--- src/rtl/iir_sos_if.sv ---
`default_nettype none
// ============================================================================
// Module  : iir_sos_if
// Brief   : Sample-stream and shared-biquad job bus for iir_sos_scheduler.
// Revision: 1.0 - initial release
// ============================================================================
interface iir_sos_if #(
    parameter int DW    = 24,
    parameter int SEC_W = 2
);
    logic [DW-1:0]    data_in;
    logic             valid_in;
    logic             dp_start;
    logic [SEC_W-1:0] dp_sec;
    logic [DW-1:0]    dp_x;
    logic             dp_done;
    logic [DW-1:0]    dp_y;
    logic [DW-1:0]    data_out;
    logic             valid_out;

    modport master (
        input  data_in, valid_in, dp_done, dp_y,
        output dp_start, dp_sec, dp_x, data_out, valid_out
    );

    modport slave (
        output data_in, valid_in, dp_done, dp_y,
        input  dp_start, dp_sec, dp_x, data_out, valid_out
    );
endinterface
`default_nettype wire

--- src/rtl/iir_sos_scheduler.sv ---
`default_nettype none
// ============================================================================
// Module  : iir_sos_scheduler
// Brief   : Time-multiplexes one biquad datapath over NSEC cascaded sections.
//           Optional macro IIR_SCHED_HOLD_EN adds a one-entry sample hold.
// Revision: 1.0 - initial release
// ============================================================================
module iir_sos_scheduler #(
    parameter int DW    = 24,
    parameter int NSEC  = 4,
    parameter int SEC_W = 2
) (
    input  logic      clk,
    input  logic      rst_n,
    iir_sos_if.master bus,
    input  logic      clr_ovr,
    output logic      busy,
    output logic      overrun
);

    typedef enum logic [1:0] {
        S_IDLE  = 2'd0,
        S_ISSUE = 2'd1,
        S_WAIT  = 2'd2,
        S_OUT   = 2'd3
    } state_t;

    state_t           r_state;
    state_t           w_state_nxt;
    logic [DW-1:0]    r_xreg;
    logic [DW-1:0]    w_xreg_nxt;
    logic [SEC_W-1:0] r_sec;
    logic [SEC_W-1:0] w_sec_nxt;
    logic             w_drop;

    logic             r_dp_start;
    logic [SEC_W-1:0] r_dp_sec;
    logic [DW-1:0]    r_dp_x;
    logic [DW-1:0]    r_data_out;
    logic             r_valid_out;
    logic             r_busy;
    logic             r_overrun;

`ifdef IIR_SCHED_HOLD_EN
    logic [DW-1:0]    r_hold;
    logic [DW-1:0]    w_hold_nxt;
    logic             r_hold_full;
    logic             w_hold_full_nxt;
`endif

    always_ff @(posedge clk or negedge rst_n) begin
        if (!rst_n) begin
            r_state <= S_IDLE;
        end else begin
            r_state <= w_state_nxt;
        end
    end

    always_comb begin
        w_state_nxt = r_state;
        w_xreg_nxt  = r_xreg;
        w_sec_nxt   = r_sec;
        w_drop      = 1'b0;
`ifdef IIR_SCHED_HOLD_EN
        w_hold_nxt      = r_hold;
        w_hold_full_nxt = r_hold_full;
`endif
        case (r_state)
            S_IDLE: begin
                if (bus.valid_in) begin
                    w_xreg_nxt  = bus.data_in;
                    w_sec_nxt   = '0;
                    w_state_nxt = S_ISSUE;
                end
            end
            S_ISSUE: begin
                w_state_nxt = S_WAIT;
            end
            S_WAIT: begin
                if (bus.dp_done) begin
                    w_xreg_nxt = bus.dp_y;
                    if (r_sec == SEC_W'(NSEC - 1)) begin
                        w_state_nxt = S_OUT;
                    end else begin
                        w_sec_nxt   = r_sec + SEC_W'(1);
                        w_state_nxt = S_ISSUE;
                    end
                end
            end
            S_OUT: begin
                w_state_nxt = S_IDLE;
`ifdef IIR_SCHED_HOLD_EN
                if (r_hold_full) begin
                    // Held sample starts immediately; a new arrival refills the hold.
                    w_xreg_nxt      = r_hold;
                    w_sec_nxt       = '0;
                    w_state_nxt     = S_ISSUE;
                    w_hold_full_nxt = bus.valid_in;
                    if (bus.valid_in) begin
                        w_hold_nxt = bus.data_in;
                    end
                end else if (bus.valid_in) begin
                    w_xreg_nxt  = bus.data_in;
                    w_sec_nxt   = '0;
                    w_state_nxt = S_ISSUE;
                end
`else
                if (bus.valid_in) begin
                    w_xreg_nxt  = bus.data_in;
                    w_sec_nxt   = '0;
                    w_state_nxt = S_ISSUE;
                end
`endif
            end
            default: begin
                w_state_nxt = S_IDLE;
            end
        endcase

        if ((r_state == S_ISSUE || r_state == S_WAIT) && bus.valid_in) begin
`ifdef IIR_SCHED_HOLD_EN
            if (!r_hold_full) begin
                w_hold_nxt      = bus.data_in;
                w_hold_full_nxt = 1'b1;
            end else begin
                w_drop = 1'b1;
            end
`else
            w_drop = 1'b1;
`endif
        end
    end

    // Job-bus and output registers are loaded on entry to their state so they
    // are valid throughout the ISSUE/OUT cycle.
    always_ff @(posedge clk or negedge rst_n) begin
        if (!rst_n) begin
            r_xreg      <= '0;
            r_sec       <= '0;
            r_dp_start  <= 1'b0;
            r_dp_sec    <= '0;
            r_dp_x      <= '0;
            r_data_out  <= '0;
            r_valid_out <= 1'b0;
            r_busy      <= 1'b0;
            r_overrun   <= 1'b0;
        end else begin
            r_xreg      <= w_xreg_nxt;
            r_sec       <= w_sec_nxt;
            r_dp_start  <= (w_state_nxt == S_ISSUE);
            if (w_state_nxt == S_ISSUE) begin
                r_dp_sec <= w_sec_nxt;
                r_dp_x   <= w_xreg_nxt;
            end
            r_valid_out <= (w_state_nxt == S_OUT);
            if (w_state_nxt == S_OUT) begin
                r_data_out <= w_xreg_nxt;
            end
            r_busy      <= (w_state_nxt == S_ISSUE) || (w_state_nxt == S_WAIT);
            if (w_drop) begin
                r_overrun <= 1'b1;
            end else if (clr_ovr) begin
                r_overrun <= 1'b0;
            end
        end
    end

`ifdef IIR_SCHED_HOLD_EN
    always_ff @(posedge clk or negedge rst_n) begin
        if (!rst_n) begin
            r_hold      <= '0;
            r_hold_full <= 1'b0;
        end else begin
            r_hold      <= w_hold_nxt;
            r_hold_full <= w_hold_full_nxt;
        end
    end
`endif

    assign bus.dp_start  = r_dp_start;
    assign bus.dp_sec    = r_dp_sec;
    assign bus.dp_x      = r_dp_x;
    assign bus.data_out  = r_data_out;
    assign bus.valid_out = r_valid_out;
    assign busy          = r_busy;
    assign overrun       = r_overrun;

endmodule
`default_nettype wire

--- src/flat_wrapper.sv ---
// flat-port wrapper written by rule: the top's interface ports become plain ports
module iir_sos_scheduler_flat 
#(
    parameter int DW    = 24,
    parameter int NSEC  = 4,
    parameter int SEC_W = 2
)
  (clk, rst_n, clr_ovr, busy, overrun, bus_data_in, bus_valid_in, bus_dp_done, bus_dp_y, bus_dp_start, bus_dp_sec, bus_dp_x, bus_data_out, bus_valid_out);
  iir_sos_if #(.DW(DW), .SEC_W(SEC_W)) bus_i ();
  input  logic clk;
  input  logic rst_n;
  input  logic clr_ovr;
  output logic busy;
  output logic overrun;
  input wire logic [$bits(bus_i.data_in)-1:0] bus_data_in;
  input wire logic [$bits(bus_i.valid_in)-1:0] bus_valid_in;
  input wire logic [$bits(bus_i.dp_done)-1:0] bus_dp_done;
  input wire logic [$bits(bus_i.dp_y)-1:0] bus_dp_y;
  output wire logic [$bits(bus_i.dp_start)-1:0] bus_dp_start;
  output wire logic [$bits(bus_i.dp_sec)-1:0] bus_dp_sec;
  output wire logic [$bits(bus_i.dp_x)-1:0] bus_dp_x;
  output wire logic [$bits(bus_i.data_out)-1:0] bus_data_out;
  output wire logic [$bits(bus_i.valid_out)-1:0] bus_valid_out;
  assign bus_i.data_in = bus_data_in;
  assign bus_i.valid_in = bus_valid_in;
  assign bus_i.dp_done = bus_dp_done;
  assign bus_i.dp_y = bus_dp_y;
  assign bus_dp_start = bus_i.dp_start;
  assign bus_dp_sec = bus_i.dp_sec;
  assign bus_dp_x = bus_i.dp_x;
  assign bus_data_out = bus_i.data_out;
  assign bus_valid_out = bus_i.valid_out;
  iir_sos_scheduler #(.DW(DW), .NSEC(NSEC), .SEC_W(SEC_W)) u_core (.clk(clk), .rst_n(rst_n), .bus(bus_i), .clr_ovr(clr_ovr), .busy(busy), .overrun(overrun));
endmodule
--- config.mk ---
export PLATFORM = asap7
export DESIGN_NAME = iir_sos_scheduler_flat
export DESIGN_NICKNAME = d
export VERILOG_FILES = /design/src/rtl/iir_sos_if.sv /design/src/rtl/iir_sos_scheduler.sv /design/src/flat_wrapper.sv
export SDC_FILE = /design/constraint.sdc
export NUM_CORES = 1
export LEC_CHECK = 0
export BUFFER_PORTS_ARGS = -buffer_cell BUFx2_ASAP7_75t_R
export CAP_MARGIN = 20
export CORE_ASPECT_RATIO = 1.4
export CORE_MARGIN = 1
export CORE_UTILIZATION = 42
export CORNER = WC
export CTS_CLUSTER_SIZE = 16
export DETAILED_ROUTE_END_ITERATION = 10
export HOLD_SLACK_MARGIN = 15.0
export PLACE_DENSITY = 0.66
export SKIP_LAST_GASP = 1
export SLEW_MARGIN = 30
export SYNTH_ARGS = -nofsm -noshare
export SYNTH_HDL_FRONTEND = slang
export SYNTH_SLANG_ARGS = --single-unit
--- constraint.sdc ---
# times in ps, capacitances in fF
create_clock -name clk -period 810 [get_ports clk]
set_input_delay 121.5 -clock clk [delete_from_list [all_inputs] [get_ports clk]]
set_output_delay 121.5 -clock clk [all_outputs]
set_load 1 [all_outputs]
==> flow_summary.json <==
{
  "drc": 0,
  "n_antenna_cell": 0,
  "die_h_um": 16.4,
  "regArea_um2": 31.1,
  "p_int_w": 0.000327,
  "cts_buffer_depth": 2,
  "multi_input_area_um2": 23.0,
  "setup_violations": 0,
  "cts_tree": "done",
  "ys_seq_area_share_pct": 50.3,
  "final_util_pct": 51.9,
  "ys_types": 30,
  "hold_path_class": "input port to flip-flop",
  "period_minus_slack_ps": 529,
  "path_class": "flip-flop to flip-flop",
  "row_count": 52,
  "cellLeakagePower_nw": 627,
  "grt_pass1_vias": 4067,
  "io_pins": 107,
  "crit_chain": "INVx3 -> NAND2x1 -> OR4x1 -> BUFx3 -> NAND2x1 -> OA21x2",
  "yosysTopAreaCell": "DFFASRHQNx1",
  "drtPass1Iterations": 2,
  "via_per_inst": 6.12,
  "cts-buffers-inserted": 9,
  "overflow": 0,
  "hold_violations": 0,
  "grt_pass1_wl_mm": 2.05,
  "drt_iter0_markers": 135,
  "power_density_nw_per_um2": 6780,
  "skew_ps": 6.67,
  "total_power_w": 0.000504,
  "clock_sinks": 82,
  "synthCells": 432,
  "drv_slew": 0,
  "crit_family": "simple AND/OR/NAND/NOR gates",
  "setup_tns_ps": 0,
  "slowest_delay_ps": 139,
  "grt_max_degree": 55,
  "dp_hpwl_um": 937,
  "ctsHoldBuffers": 0,
  "switching_share_pct": 35.1,
  "cts_setup_buffers": 0,
  "crit_slowest_cell": "DFFASRHQNx1",
  "fillers": 804,
  "p_clk_share_pct": 11.7,
  "pwr-share-seq_pct": 39.7,
  "fin_crit_sh_pct": 65.3,
  "synth-seq-cells": 82,
  "worstPathRequired_ps": 875,
  "portBuffers": 106,
  "dieArea_um2": 200,
  "path_clk_slew_ps": 39,
  "drt-total-wl_mm": 1.29,
  "track_usage_pct": 8.09,
  "grt_setup_unrepaired": "false",
  "max_freq_ghz": 1.89,
  "syn_avg_cell_area_um2": 0.143,
  "maxSlewHeadroom_pct": 37.0,
  "post_drt_wl_per_cell_um": 1.84,
  "dp_slack_ps": 245,
  "setup_ws_ps": 281,
  "synth_top_area_share_pct": 50.3,
  "place_congestion": 0.559,
  "core_um2": 143,
  "syn-cell-area_um2": 61.8,
  "ctsRootBufferMaster": "BUFx4",
  "switchingPower_w": 0.000177,
  "synth_warnings": 1,
  "fin_area_um2": 74.4,
  "worst-path-buf-inv": 2,
  "vias": 4282,
  "combinationalPowerShare_pct": 48.7,
  "final_layout_size_suffix_gt1_share_pct": 40.8,
  "setup.worst_path.end_class": "flip-flop",
  "clk_latency_ps": 93,
  "crit_fanout": 30,
  "crit_path_start_kind": "flip-flop",
  "ant_nets": 0,
  "syn_to_final_growth_pct": 20.3,
  "start_util_pct": 43.1,
  "maxCapViolations": 0,
  "die_w_um": 12.3,
  "dpl-instance-area_um2": 71.9,
  "critPathArrivalTime_ps": 594,
  "layout.nets": 644,
  "htree_levels": 3,
  "worst_slew_pin_slew_ps": 202,
  "status": "completed",
  "yosys-top-cells-area": "DFFASRHQNx1, NAND2x1, OA21x2, AO21x1, INVx1",
  "critPathMostFrequentCell": "NAND2x1",
  "cts_resized": 0,
  "irDropWorstVdd_v": 0.00202
}
-- cell usage in the layout (no fill, tap or decap), types with 7 or more instances in the layout --
cell type / count
OA211x2: 7
NOR2x1: 14
NAND2x1: 61
INVx1: 62
OR2x2: 7
AO22x2: 7
OA21x2: 52
AND2x2: 21
BUFx4: 10
AO21x2: 7
BUFx2: 112
TIEHIx1: 82
DFFASRHQNx1: 82
AO21x1: 39
-- Yosys cell counts, drive strengths merged --
| cell type | count |
|---|---|
| MAJ | 1 |
| OA211 | 7 |
| OAI21 | 1 |
| BUF | 48 |
| TIEHI | 1 |
| DFFASRHQN | 82 |
| AO32 | 1 |
| AOI22 | 1 |
| NAND2 | 61 |
| OA22 | 1 |
| XNOR2 | 1 |
| OAI22 | 1 |
| AND2 | 21 |
| OR4 | 2 |
| NOR2 | 14 |
| AO222 | 4 |
| INV | 66 |
| AO22 | 13 |
| OR2 | 7 |
| OA21 | 52 |
| AND3 | 1 |
| AO21 | 46 |
-- power groups by stage --
stage	Combinational, W	Sequential [W]	Clock [W]
finish	0.000245	0.000200	0.0000589
global route	0.000260	0.000203	0.0000620
CTS	0.000247	0.000200	0.0000590
detailed placement	0.000245	0.000203	0
global placement	0.000243	0.000202	0
floorplan	0.000226	0.000198	0
-- routing by layer --
metal  wire length, µm  global-route usage (%)  vias to the layer above
M3                 667                    16.9                      241
M6                   0                       0                        0
M5                  61                    3.02                        0
M1                   -                       -                     1590
M7                   0                       0                        -
M2                 452                    16.8                     2382
M4                 108                    2.75                       69
-- stage by stage --
stage	cells	hold WS (ps)
4_1_cts	697	33.1
5_1_grt	700	29.5
2_1_floorplan	513	78.8
6_report	700	33.8
3_5_place_dp	681	83.2
3_3_place_gp	681	82.2
-- sequential cells by signal, summed over array words and instances, names as in the netlist --
register	flops
u_core.bus.dp_start	1
u_core.r_xreg	24
u_core.bus.valid_out	1
u_core.busy	1
u_core.r_state	2
u_core.bus.dp_x	24
u_core.overrun	1
u_core.bus.dp_sec	2
u_core.r_sec	2
u_core.bus.data_out	24
-- worst register-to-register path: cells and delay by family, from the launching register on --
family                 cells  stage delay (ps)
buffers and inverters      2              133
flip-flops                 1              139
AND/OR/NAND/NOR            3              192
AO/OA/AOI/OAI              1               37
-- path summary, 6_finish.rpt --
check / start / to / slack (ps) / cells after the start
setup / recovery: u_core.r_state[1] / u_core.bus.data_out[21] / 281 / 6
hold / removal: clr_ovr / u_core.overrun / 34 / 2
setup reg to reg: u_core.r_state[1] / u_core.bus.data_out[21] / 281 / 6
hold reg to reg: u_core.overrun / u_core.overrun / 83 / 1
max in group asynchronous: rst_n / u_core.bus.data_out[4] / 583 / 4
min in group asynchronous: rst_n / u_core.bus.data_out[15] / 41 / 2
-- final cells by class --
cell class	count	area share [%]
Sequential cell	82	41.8
Multi-Input combinational cell	235	31.0
Timing Repair Buffer	115	12.0
Tie cell	82	4.82
Tap cell	104	4.08
Inverter	66	4.02
Clock buffer	13	1.94
Clock inverter	3	0.353
-- logic make-up (layout without fill, tap and decap cells) --
logic type               Yosys count  count (layout)  synth area share [%]
adder cells (fa/ha/maj)            1               1                 0.212
AO/OA/AOI/OAI                    127             127                  21.7
other                              1              82                0.0708
AND/OR/NAND/NOR                  106             106                  15.1
flip-flops                        82              82                  50.3
XOR/XNOR                           1               1                 0.260
buffers and inverters            114             197                  12.4
Power figures use the tool's default switching activity.
